$ cat src/rtl/motor_pkg.sv
// Shared constants and types for the motor move executor.
package motor_pkg;

  localparam int NUM_MOTORS = 6;
  localparam int POS_W      = 10;
  localparam int MAX_POS    = 999;

  typedef logic [2:0]       motor_idx_t;
  typedef logic [POS_W-1:0] pos_t;

  typedef enum logic [1:0] {
    S_IDLE  = 2'd0,
    S_SETUP = 2'd1,
    S_MOVE  = 2'd2,
    S_DONE  = 2'd3
  } state_t;

endpackage

$ cat src/rtl/motor_driver_step_timer.sv
// Step period counter: runs 0..STEP_DIV-1 while enabled, cleared on demand.
module step_timer #(
  parameter int STEP_DIV = 1000,
  parameter int PULSE_W  = 10
) (
  input  logic clk,
  input  logic rst,
  input  logic clr_i,
  input  logic en_i,
  output logic pulse_hi_o,
  output logic period_end_o
);

  localparam int CW = (STEP_DIV > 1) ? $clog2(STEP_DIV) : 1;

  logic [CW-1:0] cnt_q, cnt_d;

  assign pulse_hi_o   = (cnt_q < CW'(PULSE_W));
  assign period_end_o = (cnt_q == CW'(STEP_DIV - 1));

  // Next count: clear has priority, wrap at the end of each period.
  always_comb begin
    cnt_d = cnt_q;
    if (clr_i) begin
      cnt_d = '0;
    end else if (en_i) begin
      cnt_d = period_end_o ? '0 : cnt_q + CW'(1);
    end
  end

  // Counter register.
  always_ff @(posedge clk) begin
    if (rst) cnt_q <= '0;
    else     cnt_q <= cnt_d;
  end

endmodule

$ cat src/rtl/motor_driver.sv
// Executes one committed absolute move at a time and owns all motor positions.
module motor_driver
  import motor_pkg::*;
#(
  parameter int STEP_DIV = 1000,
  parameter int PULSE_W  = 10
) (
  input  logic                  clk,
  input  logic                  rst,
  input  logic                  cmd_valid,
  output logic                  cmd_ready,
  input  logic [2:0]            cmd_motor,
  input  logic [POS_W-1:0]      cmd_value,
  input  logic                  abort,
  output logic [NUM_MOTORS-1:0] step,
  output logic [NUM_MOTORS-1:0] dir,
  output logic                  busy,
  output logic                  done,
  output logic                  err,
  input  logic [2:0]            pos_sel,
  output logic [POS_W-1:0]      pos_out
);

  state_t     state_q, state_d;
  motor_idx_t motor_q;
  pos_t       target_q;
  pos_t       pos_q [NUM_MOTORS];
  logic       err_q, err_d;

  logic latch_en, dir_load, pos_upd, timer_clr, timer_en;
  logic pulse_hi, period_end;
  logic cmd_ok;
  pos_t cmd_pos, cur_pos, next_pos;

  // Position lookup by index; out-of-range indices read as zero.
  function automatic pos_t pick_pos(input pos_t arr [NUM_MOTORS], input motor_idx_t idx);
    pos_t r;
    r = '0;
    for (int i = 0; i < NUM_MOTORS; i++) begin
      if (idx == motor_idx_t'(i)) r = arr[i];
    end
    return r;
  endfunction

  step_timer #(
    .STEP_DIV(STEP_DIV),
    .PULSE_W (PULSE_W)
  ) u_timer (
    .clk         (clk),
    .rst         (rst),
    .clr_i       (timer_clr),
    .en_i        (timer_en),
    .pulse_hi_o  (pulse_hi),
    .period_end_o(period_end)
  );

  assign cmd_ok   = (cmd_motor < motor_idx_t'(NUM_MOTORS)) && (cmd_value <= pos_t'(MAX_POS));
  assign cmd_pos  = pick_pos(pos_q, cmd_motor);
  assign cur_pos  = pick_pos(pos_q, motor_q);
  assign pos_out  = pick_pos(pos_q, pos_sel);
  assign next_pos = (target_q > cur_pos) ? cur_pos + pos_t'(1) : cur_pos - pos_t'(1);

  assign cmd_ready = (state_q == S_IDLE);
  assign busy      = (state_q == S_SETUP) || (state_q == S_MOVE);
  assign done      = (state_q == S_DONE);
  assign err       = err_q;

  // State register.
  always_ff @(posedge clk) begin
    if (rst) state_q <= S_IDLE;
    else     state_q <= state_d;
  end

  // Next state and datapath strobes; abort wins over a coinciding period end.
  always_comb begin
    state_d   = state_q;
    latch_en  = 1'b0;
    dir_load  = 1'b0;
    pos_upd   = 1'b0;
    timer_clr = 1'b0;
    timer_en  = 1'b0;
    err_d     = 1'b0;
    case (state_q)
      S_IDLE: begin
        if (cmd_valid) begin
          if (!cmd_ok) begin
            err_d = 1'b1;
          end else if (cmd_value == cmd_pos) begin
            latch_en = 1'b1;
            state_d  = S_DONE;
          end else begin
            // dir is loaded at accept so it is settled during SETUP.
            latch_en = 1'b1;
            dir_load = 1'b1;
            state_d  = S_SETUP;
          end
        end
      end
      S_SETUP: begin
        timer_clr = 1'b1;
        state_d   = abort ? S_IDLE : S_MOVE;
      end
      S_MOVE: begin
        if (abort) begin
          state_d = S_IDLE;
        end else begin
          timer_en = 1'b1;
          if (period_end) begin
            pos_upd = 1'b1;
            if (next_pos == target_q) state_d = S_DONE;
          end
        end
      end
      S_DONE: begin
        state_d = S_IDLE;
      end
      default: begin
        state_d = S_IDLE;
      end
    endcase
  end

  // Latched command and the error pulse.
  always_ff @(posedge clk) begin
    if (rst) begin
      motor_q  <= '0;
      target_q <= '0;
      err_q    <= 1'b0;
    end else begin
      err_q <= err_d;
      if (latch_en) begin
        motor_q  <= cmd_motor;
        target_q <= cmd_value;
      end
    end
  end

  genvar gi;
  generate
    for (gi = 0; gi < NUM_MOTORS; gi++) begin : g_motor
      // Per-motor position and direction; only the active motor changes.
      always_ff @(posedge clk) begin
        if (rst) begin
          pos_q[gi] <= '0;
          dir[gi]   <= 1'b0;
        end else begin
          if (dir_load && (cmd_motor == motor_idx_t'(gi))) dir[gi] <= (cmd_value > cmd_pos);
          if (pos_upd && (motor_q == motor_idx_t'(gi)))    pos_q[gi] <= next_pos;
        end
      end
      assign step[gi] = (state_q == S_MOVE) && pulse_hi && (motor_q == motor_idx_t'(gi));
    end
  endgenerate

endmodule

$ cat config.mk
export PLATFORM = asap7
export DESIGN_NAME = motor_driver
export DESIGN_NICKNAME = d
export VERILOG_FILES = /design/src/rtl/motor_pkg.sv /design/src/rtl/motor_driver_step_timer.sv /design/src/rtl/motor_driver.sv
export SDC_FILE = /design/constraint.sdc
export NUM_CORES = 1
export LEC_CHECK = 0
export BUFFER_PORTS_ARGS = -buffer_cell BUFx2_ASAP7_75t_R
export CORE_ASPECT_RATIO = 1.75
export CORE_MARGIN = 1.5
export CORE_UTILIZATION = 60
export CORNER = TC
export CTS_CLUSTER_DIAMETER = 25
export CTS_CLUSTER_SIZE = 28
export DETAILED_ROUTE_END_ITERATION = 10
export PLACE_DENSITY = 0.81
export REMOVE_ABC_BUFFERS = 1
export SLEW_MARGIN = 10
export SYNTH_ARGS = -nofsm -noshare
export SYNTH_HDL_FRONTEND = slang
export SYNTH_HIERARCHICAL = 1
export SYNTH_MINIMUM_KEEP_SIZE = 0
export SYNTH_SLANG_ARGS = --single-unit
$ cat constraint.sdc
# times in ps, capacitances in fF
create_clock -name clk -period 792 [get_ports clk]
set_input_delay 118.8 -clock clk [delete_from_list [all_inputs] [get_ports clk]]
set_output_delay 118.8 -clock clk [all_outputs]
set_load 1 [all_outputs]
# [Yosys cells after proc, flatten, opt, wreduce, memory -nomap -nowiden]
# Index checks and enable logic that the tools add are counted.
[classes] reduce_logical=28 n_mux=42 shifts=0 n_eq_ne=25 order_cmp=5 bitwise_logic=2 n_mul=0 addsub=3 div_mod_pow=0
[op_table] cell="$mux 10" count=20
[op_table] cell="$add 10x1->10 const B" count=2
[op_table] cell="$eq 10x10->1" count=2
[op_table] cell="$gt 10x10->1" count=2
[op_table] cell="$logic_and 1x1->1" count=20
[op_table] cell="$eq 3x2->1 const B" count=6
[op_table] cell="$eq 3x3->1 const B" count=6
[op_table] cell="$mux 1" count=14
[op_table] cell="$mux 2" count=7
[op_table] cell="$eq 10x10->1 const B" count=1
[op_table] cell="$le 10x10->1 const B" count=1
[op_table] cell="$lt 10x4->1 const B" count=1
[op_table] cell="$sub 10x1->10 const B" count=1
[op_table] cell="$eq 3x1->1 const B" count=3
[op_table] cell="$logic_not 3->1" count=3
[op_table] cell="$pmux 2 s4" count=1
[op_table] cell="$eq 2x2->1 const B" count=2
[op_table] cell="$reduce_and 4->1" count=1
[op_table] cell="$lt 3x3->1 const B" count=1
[op_table] cell="$ne 3x2->1 const B" count=1
[op_table] cell="$ne 3x3->1 const B" count=1
[op_table] cell="$reduce_or 3->1" count=1
[op_table] cell="$eq 2x1->1 const B" count=1
[op_table] cell="$logic_not 2->1" count=1
[op_table] cell="5 further kinds" count=6
[word_totals] n_memories=0 latch_bits=0 in_bits=20 word_cells=122 out_inout_bits=26 rom_bits=0 ram_bits=0 regBits=92

# [Logic depth before layout (Yosys ltp)]
# Gate-level depths: netlist (run 1).
[depth] depth_word=14 depth_mapped=21 mapped_depth_nobuf=18

# [Modules after synthesis]
# Netlist (run 1), hierarchy kept.
[modules_own_cells] mod="motor_driver" cells_each=741 instances=1 seq_area_each_um2=23.911 area_each_um2=90.104
[modules_own_cells] mod="step_timer" cells_each=57 instances=1 seq_area_each_um2=2.916 area_each_um2=7.377

# [Least setup slack after synthesis (run 1)]
# OpenSTA, ideal clock, no wires.
[synth_path] path_kind="register -> register" startpoint="register motor_q[1]" endpoint="register state_q[0]" path_buffers=2 required_ps=771.9 slack_ps=112.3 setup_time_ps=20.1 path_stages_with_launch=21 t_arrival_ps=659.6 period_less_slack_ps=679.7 cell_sequence="DFFHQNx1 -> BUFx6f -> NOR2x1 -> AO32x1 -> AOI211x1 -> XNOR2x2 -> AND5x2 -> AO221x1 -> AO21x2 -> NAND2x2 -> INVx3 -> FAx1 -> AND3x1 -> OR2x2 -> AO221x1 -> BUFx6f -> AO21x1 -> OA211x2 -> OA211x2 -> AND4x1 -> OA211x2"
[synth_between] elab_chain_len=12 word_cells_on_any_way=19 classes_between="add/sub (2); order compare (1); eq/ne (7); mux (7); reduce/logical (2)"
[synth_rtl] element="start: declaration" line="motor_driver.sv:25" rtl="motor_idx_t motor_q;"
[synth_rtl] element="start signal: assignment" line="motor_driver.sv:132" rtl="motor_q <= cmd_motor;"
[synth_rtl] element="$logic_not 3->1" line="motor_driver.sv:40" rtl="if (idx == motor_idx_t'(i)) r = arr[i];"
[synth_rtl] element="$mux 10 (5 in a row)" line="motor_driver.sv:40"
[synth_rtl] element="$mux 10 *" line="motor_driver.sv:40"
[synth_rtl] element="$sub 10x1->10, or another cell as far along" line="motor_driver.sv:61" rtl="assign next_pos = (target_q > cur_pos) ? cur_pos + pos_t'(1) : cur_pos - pos_t'(1);"
[synth_rtl] element="$mux 10 *" line="motor_driver.sv:61"
[synth_rtl] element="$eq 10x10->1 *" line="motor_driver.sv:110" rtl="if (next_pos == target_q) state_d = S_DONE;"
[synth_rtl] element="$ne 3x3->1 (no source line) *"
[synth_rtl] element="$reduce_and 4->1 (no source line) *"
[synth_rtl] element="end signal: assignment" line="motor_driver.sv:71" rtl="else state_q <= state_d;"
[synth_rtl] element="end: declaration" line="motor_driver.sv:24" rtl="state_t state_q, state_d;"
# Mark *: on every way between the ends. The rest lies on a longest branch, timed or not.
# A chain may end at the register's enable or synchronous reset.

# [Worst setup path after layout (run 1)]
# Same ends and word-level chain as after synthesis.

==> impl_metrics.csv, run 1 <==
group,metric,value,unit
status,status,"finished, final reports clean",
final_layout,layout.nets,834,
timing,rsz0062_at_grt,"no",
floorplanning,core_area,160.9,um2
synthesis,yosysWarnings,33,
setup_path,worstPathRequired,859,ps
timing,hold_viol,0,
final_layout,synthToLayoutAreaGrowth,5.385,%
clock_network,clkSinkCount,92,
synthesis,synth_top_area_frac,0.2752,
final_layout,n_fill_cell,859,
clock_network,cts.reportedPaths.clkPinSlew,27,ps
global_route,grt_first_pass_wirelength,3793,um
synthesis,synth_flop_cell,"DFFHQNx1",
floorplanning,num_rows,62,
timing,slew_viol_final,0,
clock_network,cts_hold_buf,0,
final_layout,utilization,0.6385,
power_and_ir_drop,p_per_area,3304,nW/um2
timing,slew_headroom,0.3366,
drt,vias,7852,
setup_path,worstSetupStartpoint,"motor_q[1]",
timing,setup_viol,0,
hold_path,hold_class,"reg2reg",
synthesis,async_flop_share,0,
setup_path,endpoint,"state_q[0]",
final_layout,stdcell_count,940,
global_route,top_usage_layer,"M3",
power_and_ir_drop,ir_drop,1.339,mV
drt,firstDrtPassIters,4,
clock_network,clk_latency,67,ps
final_layout,drive_gt1_frac,0.3664,
synthesis,synth_most_common_cell,"INVx1",
hold_path,hold_path_startpoint,"dir[3]",
global_route,use_m4,0.02214,
final_layout,post-route-cell-area,102.7,um2
final_layout,insertedDiodeCount,0,
setup_path,worst-path-max-fanout,12,
timing,finalClockSkew,5.903,ps
clock_network,htree_levels,3,
floorplanning,fp.dieH,19.86,um
synthesis,ys_seq_elements,92,
place,hpwl,1933,um
setup_path,cp-end-kind,"register",
place,gp_congestion,0.6092,
timing,finalCritPeriodShare,0.9503,
setup_path,worstSetupStartpointType,"register",
drt,wirelength,2545,um
timing,period_minus_slack,752.6,ps
drt,drcViolationCount,0,
synthesis,synth_cell_type_count,46,
clock_network,clk_path_buf_depth,2,
synthesis,yosysSeqAreaShare,0.2752,
flow_run,maxCapViolCount,0,
power_and_ir_drop,power_leakage,95.93,nW
timing,fmax,1329,MHz
drt,ant_nets,0,
synthesis,synth_top_cell_by_area,"DFFHQNx1",
place,dpl_cell_area,100.9,um2
timing,tightest_slew,212.3,ps
synthesis,synthCells,798,
global_route,grt_use_m2,0.2122,
global_route,track_usage,0.1201,
drt,wl_per_cell,2.707,um
setup_path,reg2reg_depth,18,
drt,viasPerCell,8.353,
setup_path,critical_path_class,"reg2reg",
drt,drt_iter0_drc,252,
floorplanning,die_w,12.64,um
setup_path,r2r-end,"state_q[0]",
hold_path,hold_depth,2,
global_route,grt_pass1_vias,7201,
global_route,groute.layer.m3.usage,0.2840,
synthesis,netlist_area,97.48,um2
synthesis,synth_area_per_cell,0.1222,um2
place,port_buffers,45,
clock_network,root_buffer,"BUFx4",
setup_path,rr_startpoint,"motor_q[1]",
setup_path,cp_data_arrival_time,819,ps
floorplanning,start_util,0.6058,
floorplanning,dieArea,250.9,um2
global_route,overflow,0,
setup_path,reg2reg_slack,39,ps
synthesis,synthTopCellsByArea,"DFFHQNx1 (28%), OA211x2 (9.7%), NAND2x1 (7.0%), OA22x2 (5.1%), OAI22x1 (4.8%)",
clock_network,cts_tree,"done",
floorplanning,pin_count,46,
global_route,grt_max_degree,71,
clock_network,cts_resized,0,
place,dp.cells,926,
synthesis,synth_common_cells,"INVx1 (95), DFFHQNx1 (92), OA211x2 (81)",
clock_network,cts_setup_buffers,0,
clock_network,numCtsBuffers,9,
-- worst min path at each step --
stage | endpoint | slack (ps)
2_1_floorplan | dir[0] | 66
3_3_place_gp | dir[2] | 68
3_5_place_dp | dir[3] | 69
4_1_cts | dir[5] | 69
5_1_grt | dir[0] | 71
6_report | dir[3] | 69
-- through the flow --
stage / power (W) / setup WS, ps / hold slack (ps) / TNS [ps]
3_5_place_dp: 0.0002554 / 48.58 / 69.39 / 0
5_1_grt: 0.0003465 / 24.69 / 71.31 / 0
2_1_floorplan: 0.0002352 / -3.502 / 65.94 / -3.502
6_report: 0.0003395 / 39.37 / 68.92 / 0
4_1_cts: 0.0003382 / 50.60 / 69.26 / 0
3_3_place_gp: 0.0002541 / 61.37 / 67.99 / 0
-- per-layer routing --
metal | wire (um) | vias to the layer above
M1 | - | 2879
M2 | 722 | 4252
M3 | 1399 | 613
M4 | 252 | 108
M5 | 170 | 0
M6 | 0 | 0
M7 | 0 | -
-- cell usage in the layout (no fill, tap or decap), types with 8 or more instances in the layout --
master    Yosys  final
AO21x1       50     50
AND2x2       29     29
NOR2x1       17     17
AOI211x1     10     10
AND3x1       30     30
OA21x2       21     21
AND4x1       10     10
NAND2x1      78     78
BUFx4         0      9
DFFHQNx1     92     92
XNOR2x2      20     20
BUFx2        40     47
OA22x2       34     34
AOI21x1      13     13
OR3x1        44     44
INVx1        95     95
OAI22x1      32     32
OR2x2        16     16
OR4x1         8      8
OA211x2      81     81
BUFx3         2     10
OAI21x1      11     11
-- worst max-delay path: stages (launching register included) --
cell and delay [ps]:
DFFHQNx1 92, INVx1 54, OR3x1 54, OA222x2 40, OA21x2 29, MAJx2 35, AO221x1 36, AO21x2 47
NAND2x2 31, INVx3 18, FAx1 55, AND3x1 44, NAND2x1 10, AO221x1 51, AO21x1 32, OA211x2 34
OA211x2 37, AND4x1 17, OA211x2 30
-- logic make-up (layout without fill, tap and decap cells) --
family | Yosys count | count (layout) | synth area share
XOR/XNOR | 29 | 29 | 0.04801
AND/OR/NAND/NOR | 250 | 250 | 0.2369
buffers and inverters | 148 | 166 | 0.08854
adder cells (fa/ha/maj) | 7 | 7 | 0.01017
AO/OA/AOI/OAI | 272 | 272 | 0.3412
flip-flops | 92 | 92 | 0.2752
-- registers in the layout (all words and copies together) (netlist names) --
signal,flops
err,1
dir,6
u_timer/cnt_q,10
motor_q,3
state_q,2
pos_q,60
target_q,10
-- layout make-up --
type                    instances  area [um2]  share of cell area
repair buffers                 55       4.155             0.04045
clock buffers                  14       1.823             0.01774
multi-input cells             558       62.02              0.6037
well taps                     124       3.616             0.03520
flip-flops and latches         92       26.83              0.2611
inverters                      97       4.287             0.04173
-- power by group --
| group | switching [W] | total [W] | internal [W] |
|---|---|---|---|
| Combinational | 0.0000655 | 0.000109 | 0.0000434 |
| Clock | 0.0000452 | 0.0000883 | 0.0000431 |
| Sequential | 0.00000281 | 0.000142 | 0.000139 |
| Total | 0.000113 | 0.000339 | 0.000226 |
Note: power is estimated with default switching activity, not from simulation.
==> run 2: changes to the inputs <==
--- a/config.mk
+++ b/config.mk
@@ -5,7 +5,7 @@
 export SDC_FILE = /design/constraint.sdc
 export NUM_CORES = 1
 export LEC_CHECK = 0
-export BUFFER_PORTS_ARGS = -buffer_cell BUFx2_ASAP7_75t_R
+export BUFFER_PORTS_ARGS = -buffer_cell BUFx3_ASAP7_75t_R
 export CORE_ASPECT_RATIO = 1.75
 export CORE_MARGIN = 1.5
 export CORE_UTILIZATION = 60
@@ -14,6 +14,7 @@
 export CTS_CLUSTER_SIZE = 28
 export DETAILED_ROUTE_END_ITERATION = 10
 export PLACE_DENSITY = 0.81
+export RECOVER_POWER = 100
 export REMOVE_ABC_BUFFERS = 1
 export SLEW_MARGIN = 10
 export SYNTH_ARGS = -nofsm -noshare
==> impl_metrics.csv, run 2 (synthesis gave the netlist of run 1 again) <==
group,metric,value,unit
drt,firstDrtPassIters,4,
floorplanning,fp.dieH,19.86,um
floorplanning,die_w,12.64,um
drt,viasPerCell,8.354,
floorplanning,num_rows,62,
hold_path,hold_class,"reg2reg",
timing,slew_headroom,0.2534,
clock_network,cts.reportedPaths.clkPinSlew,27,ps
floorplanning,start_util,0.6058,
floorplanning,dieArea,250.9,um2
clock_network,clk_path_buf_depth,2,
final_layout,synthToLayoutAreaGrowth,5.578,%
power_and_ir_drop,ir_drop,1.311,mV
setup_path,cpMostUsedCell,"OA211x2",
timing,tightest_slew,238.9,ps
clock_network,cts_hold_buf,0,
setup_path,rr_startpoint,"motor_q[1]",
timing,rsz0062_at_grt,"no",
place,port_buffers,45,
setup_path,worstPathRequired,856,ps
timing,finalClockSkew,4.865,ps
timing,tns,0,ps
floorplanning,core_area,160.9,um2
global_route,overflow,0,
clock_network,cts_setup_buffers,0,
timing,hold_ws,68.78,ps
setup_path,worstSetupStartpoint,"motor_q[1]",
timing,finalCritPeriodShare,0.9794,
final_layout,utilization,0.6396,
timing,fmax,1289,MHz
drt,wl_per_cell,2.708,um
final_layout,layout_common_cells,"INVx1 (95), DFFHQNx1 (92), OA211x2 (81)",
clock_network,clkSinkCount,92,
flow_run,maxCapViolCount,0,
hold_path,hold_path_startpoint,"dir[3]",
setup_path,critPathSlowestCell,"DFFHQNx1",
final_layout,insertedDiodeCount,0,
setup_path,cp-end-kind,"register",
place,hpwl,1935,um
clock_network,htree_levels,3,
global_route,grt_first_pass_wirelength,3820,um
clock_network,root_buffer,"BUFx4",
clock_network,numCtsBuffers,9,
timing,period_minus_slack,775.7,ps
power_and_ir_drop,p_total,0.0003404,W
final_layout,largest_reg_flops,60,
final_layout,layout_commonest_cell,"INVx1",
timing,slew_viol_final,0,
timing,setup_viol,0,
global_route,track_usage,0.1207,
global_route,grt_pass1_vias,7329,
timing,hold_viol,0,
drt,vias,7844,
power_and_ir_drop,power_leakage,96.43,nW
drt,ant_nets,0,
status,status,"finished, final reports clean",
setup_path,worstSetupStartpointType,"register",
clock_network,cts_tree,"done",
global_route,grt_max_degree,71,
setup_path,critPathTopFamily,"compound AO/OA/AOI/OAI gates",
drt,drcViolationCount,0,
place,gp_congestion,0.6049,
floorplanning,pin_count,46,
setup_path,crit_chain,"INVx1 -> BUFx3 -> AO21x1 -> OA21x2 -> OA21x2 -> MAJx2 -> AO221x1 -> AO21x2 -> NAND2x2 -> INVx3 -> FAx1 -> AND3x1 -> NAND2x1 -> AO221x1 -> AO21x1 -> OA211x2 -> OA211x2 -> AND4x1 -> OA211x2",
final_layout,drive_gt1_frac,0.3656,
power_and_ir_drop,p_per_area,3307,nW/um2
setup_path,crit_buf_inv,3,
place,dpl_cell_area,101.5,um2
setup_path,worst-path-max-fanout,12,
drt,drt_iter0_drc,274,
final_layout,post-route-cell-area,102.9,um2
final_layout,regMostFlops,"pos_q",
setup_path,cp_data_arrival_time,839,ps
final_layout,reg.largest.list,"pos_q: 60 flops, target_q: 10 flops, u_timer/cnt_q: 10 flops",
drt,wirelength,2543,um
final_layout,layout.nets,833,
clock_network,clk_latency,68,ps
setup_path,slowest_delay,92,ps
setup_path,critical_path_class,"reg2reg",
## run 2: timing repair
item | CTS | global route
hold endpoints to repair | 0 | 0
endpoints found under the setup margin | 0 | 1
resized for setup | 0 | 1
## run 2: worst paths after layout
| check | endpoint | slack (ps) | cells after the start |
|---|---|---|---|
| min | dir[3] | 69 | 2 |
| min reg2reg | dir[3] | 69 | 2 |
| max | state_q[0] | 16 | 19 |
| max reg2reg | state_q[0] | 16 | 19 |
## run 2: stage by stage
stage | worst slack (ps) | instances
2_1_floorplan | -3.502 | 747
3_3_place_gp | 34.20 | 925
3_5_place_dp | 21.28 | 925
4_1_cts | 17.92 | 939
5_1_grt | 3.985 | 939
6_report | 16.32 | 939
## run 2: tightest hold or removal path, delay by kind of cell, from the launching register on
family,cells,cell delay [ps]
flops,1,56
compound gates,2,30
## run 2: cell type report
class                      instances  area [um2]
clock buffer                      14       1.823
timing repair buffer              54       4.345
multi-input combinational        558       62.02
inverter                          97       4.287
sequential                        92       26.83
fill                             881       57.98
tap                              124       3.616
## run 2: routing by layer
metal / vias up / track usage / routed length [um]
M6: 4 / 0.0002467 / 0
M3: 595 / 0.2805 / 1388
M5: 4 / 0.05359 / 151
M1: 2876 / - / -
M7: - / 0.005696 / 13
M4: 135 / 0.02229 / 272
M2: 4230 / 0.2200 / 716
## run 2: report_power, final
| part | total [W] | leakage (nW) | internal, W | switching (W) |
|---|---|---|---|---|
| Clock | 0.0000890 | 2.37 | 0.0000431 | 0.0000459 |
| Sequential | 0.000143 | 20.2 | 0.000139 | 0.00000317 |
| Combinational | 0.000109 | 73.8 | 0.0000436 | 0.0000652 |
| Total | 0.000340 | 96.4 | 0.000226 | 0.000114 |
==> run 3: changes to the inputs <==
--- a/config.mk
+++ b/config.mk
@@ -8,12 +8,12 @@
 export BUFFER_PORTS_ARGS = -buffer_cell BUFx3_ASAP7_75t_R
 export CORE_ASPECT_RATIO = 1.75
 export CORE_MARGIN = 1.5
-export CORE_UTILIZATION = 60
+export CORE_UTILIZATION = 54
 export CORNER = TC
 export CTS_CLUSTER_DIAMETER = 25
 export CTS_CLUSTER_SIZE = 28
 export DETAILED_ROUTE_END_ITERATION = 10
-export PLACE_DENSITY = 0.81
+export PLACE_DENSITY = 0.74
 export RECOVER_POWER = 100
 export REMOVE_ABC_BUFFERS = 1
 export SLEW_MARGIN = 10
==> impl_metrics.csv, run 3 (synthesis gave the netlist of run 1 again) <==
group,metric,value,unit
final_layout,layout_common_cells,"INVx1 (96), DFFHQNx1 (92), OA211x2 (81)",
clock_network,cts_hold_buf,0,
power_and_ir_drop,comb_power_share,0.330,
global_route,track_usage,0.1132,
global_route,grt_first_pass_wirelength,3917,um
floorplanning,dieArea,273.3,um2
setup_path,worstSetupStartpointType,"register",
drt,vias,7852,
global_route,overflow,0,
flow_run,maxCapViolCount,0,
floorplanning,fp.dieH,20.77,um
setup_path,cp-end-kind,"register",
drt,drt_iter0_drc,205,
place,hpwl,1991,um
timing,rsz0062_at_grt,"no",
power_and_ir_drop,p_clk_frac,0.238,
global_route,use_m4,0.01607,
place,gp_congestion,0.5919,
timing,slew_headroom,0.2714,
final_layout,sequential_cell_area,26.83,um2
power_and_ir_drop,ir_drop,1.228,mV
final_layout,regMostFlops,"pos_q",
setup_path,worstPathRequired,856,ps
timing,tightest_slew,233.2,ps
final_layout,layout.nets,834,
clock_network,cts_setup_buffers,0,
timing,slew_viol_final,0,
drt,wl_m2,776,um
final_layout,drive_gt1_frac,0.3627,
floorplanning,die_w,13.16,um
status,status,"finished, final reports clean",
clock_network,root_buffer,"BUFx4",
drt,m3_length,1482,um
final_layout,largest_reg_flops,60,
power_and_ir_drop,p_per_area,3205,nW/um2
clock_network,clk_path_buf_depth,2,
power_and_ir_drop,power_leakage,95.69,nW
global_route,grt_use_m2,0.2098,
final_layout,layout_commonest_cell,"INVx1",
timing,hold_viol,0,
clock_network,htree_levels,3,
setup_path,slowest_delay,76,ps
place,dp.cells,932,
final_layout,synthToLayoutAreaGrowth,5.219,%
hold_path,hold_class,"reg2reg",
clock_network,cts_tree,"done",
floorplanning,start_util,0.5501,
timing,period_minus_slack,761.2,ps
final_layout,n_fill_cell,1004,
power_and_ir_drop,p_int,0.0002145,W
place,port_buffers,45,
timing,fmax,1314,MHz
power_and_ir_drop,p_total,0.0003287,W
drt,drcViolationCount,0,
final_layout,multi_input_area,61.83,um2
final_layout,insertedDiodeCount,0,
power_and_ir_drop,swShare,0.3470,
timing,tns,0,ps
setup_path,critPathSlowestCell,"DFFHQNx1",
setup_path,critical_path_class,"reg2reg",
clock_network,cts_resized,0,
setup_path,cpMostUsedCell,"OA211x2",
global_route,grt_max_degree,71,
setup_path,crit_chain,"BUFx2 -> AND2x2 -> OA211x2 -> AO221x1 -> XOR2x2 -> AND5x1 -> AO221x1 -> AO21x2 -> NAND2x2 -> INVx3 -> FAx1 -> AND3x1 -> OR2x2 -> AO221x1 -> AO21x1 -> OA211x2 -> OA211x2 -> AND4x1 -> OA211x2",
global_route,top_usage_layer,"M3",
clock_network,numCtsBuffers,9,
final_layout,stdcell_count,946,
floorplanning,core_area,177.2,um2
clock_network,clk_latency,67,ps
floorplanning,pin_count,46,
floorplanning,num_rows,65,
timing,finalCritPeriodShare,0.9611,
drt,ant_nets,0,
drt,viasPerCell,8.300,
setup_path,cp_data_arrival_time,826,ps
global_route,grt_pass1_vias,7243,
drt,route.m4.wl,215,um
timing,setup_viol,0,
clock_network,clkSinkCount,92,
drt,wirelength,2608,um
drt,firstDrtPassIters,4,
power_and_ir_drop,p_seq_frac,0.432,
global_route,groute.layer.m3.usage,0.2697,
clock_network,cts.reportedPaths.clkPinSlew,26,ps
final_layout,reg.largest.list,"pos_q: 60 flops, target_q: 10 flops, u_timer/cnt_q: 10 flops",
setup_path,worst-path-max-fanout,12,
power_and_ir_drop,power.switching,0.0001141,W
drt,wl_per_cell,2.757,um
timing,finalClockSkew,5.033,ps
run 3: cell types whose count changed in the layout (fill, tap and decap cells not counted), sizes merged:
cell	delta
INV	+1
run 3: final cells by class:
| class | instances | share of cell area |
|---|---|---|
| sequential | 92 | 0.2616 |
| tap | 130 | 0.03696 |
| inverter | 97 | 0.04165 |
| timing repair buffer | 55 | 0.04236 |
| clock buffer | 13 | 0.01393 |
| clock inverter | 1 | 0.0007107 |
| multi-input combinational | 558 | 0.6028 |
run 3: power by group through the flow:
| stage | Combinational (W) | Clock (W) | Sequential, W |
|---|---|---|---|
| after floorplan | 0.0000857 | 0 | 0.000150 |
| after global placement | 0.000107 | 0 | 0.000148 |
| after detailed placement | 0.000108 | 0 | 0.000148 |
| after CTS | 0.000108 | 0.0000779 | 0.000142 |
| after global routing | 0.000112 | 0.0000819 | 0.000142 |
| final | 0.000109 | 0.0000783 | 0.000142 |
run 3: final timing paths:
kind / startpoint / to / slack, ps / depth (start not counted)
hold / removal: dir[3] / dir[3] / 69 / 2
setup reg to reg: motor_q[1] / state_q[0] / 31 / 19
hold reg to reg: dir[3] / dir[3] / 69 / 2
setup / recovery: motor_q[1] / state_q[0] / 31 / 19
run 3: routing by layer:
metal	part of all wire	up-vias
M1	-	2881
M2	0.30	4337
M3	0.57	526
M4	0.082	106
M5	0.050	2
M6	0.00038	0
M7	0	-
run 3: worst max-delay path: cells and delay by family, from the launching register on:
kind / cells / cell delay (ps)
AO/OA/AOI/OAI: 9 / 354
AND/OR/NAND/NOR: 6 / 171
flip-flops: 1 / 76
buffers and inverters: 2 / 63
XOR/XNOR: 1 / 46
adder cells (fa/ha/maj): 1 / 42
run 3: per-stage QoR:
| step | cell area, um2 | util | hold WS [ps] | setup WS (ps) |
|---|---|---|---|---|
| after floorplan | 93.14 | - | 65.94 | -3.502 |
| after global placement | 101.7 | 0.5741 | 68.21 | 64.54 |
| after detailed placement | 101.7 | 0.5741 | 69.41 | 52.95 |
| after CTS | 103.2 | 0.5826 | 69.64 | 52.70 |
| after global routing | 102.6 | 0.5788 | 72.85 | 14.90 |
| final | 102.6 | 0.5788 | 69.25 | 30.79 |
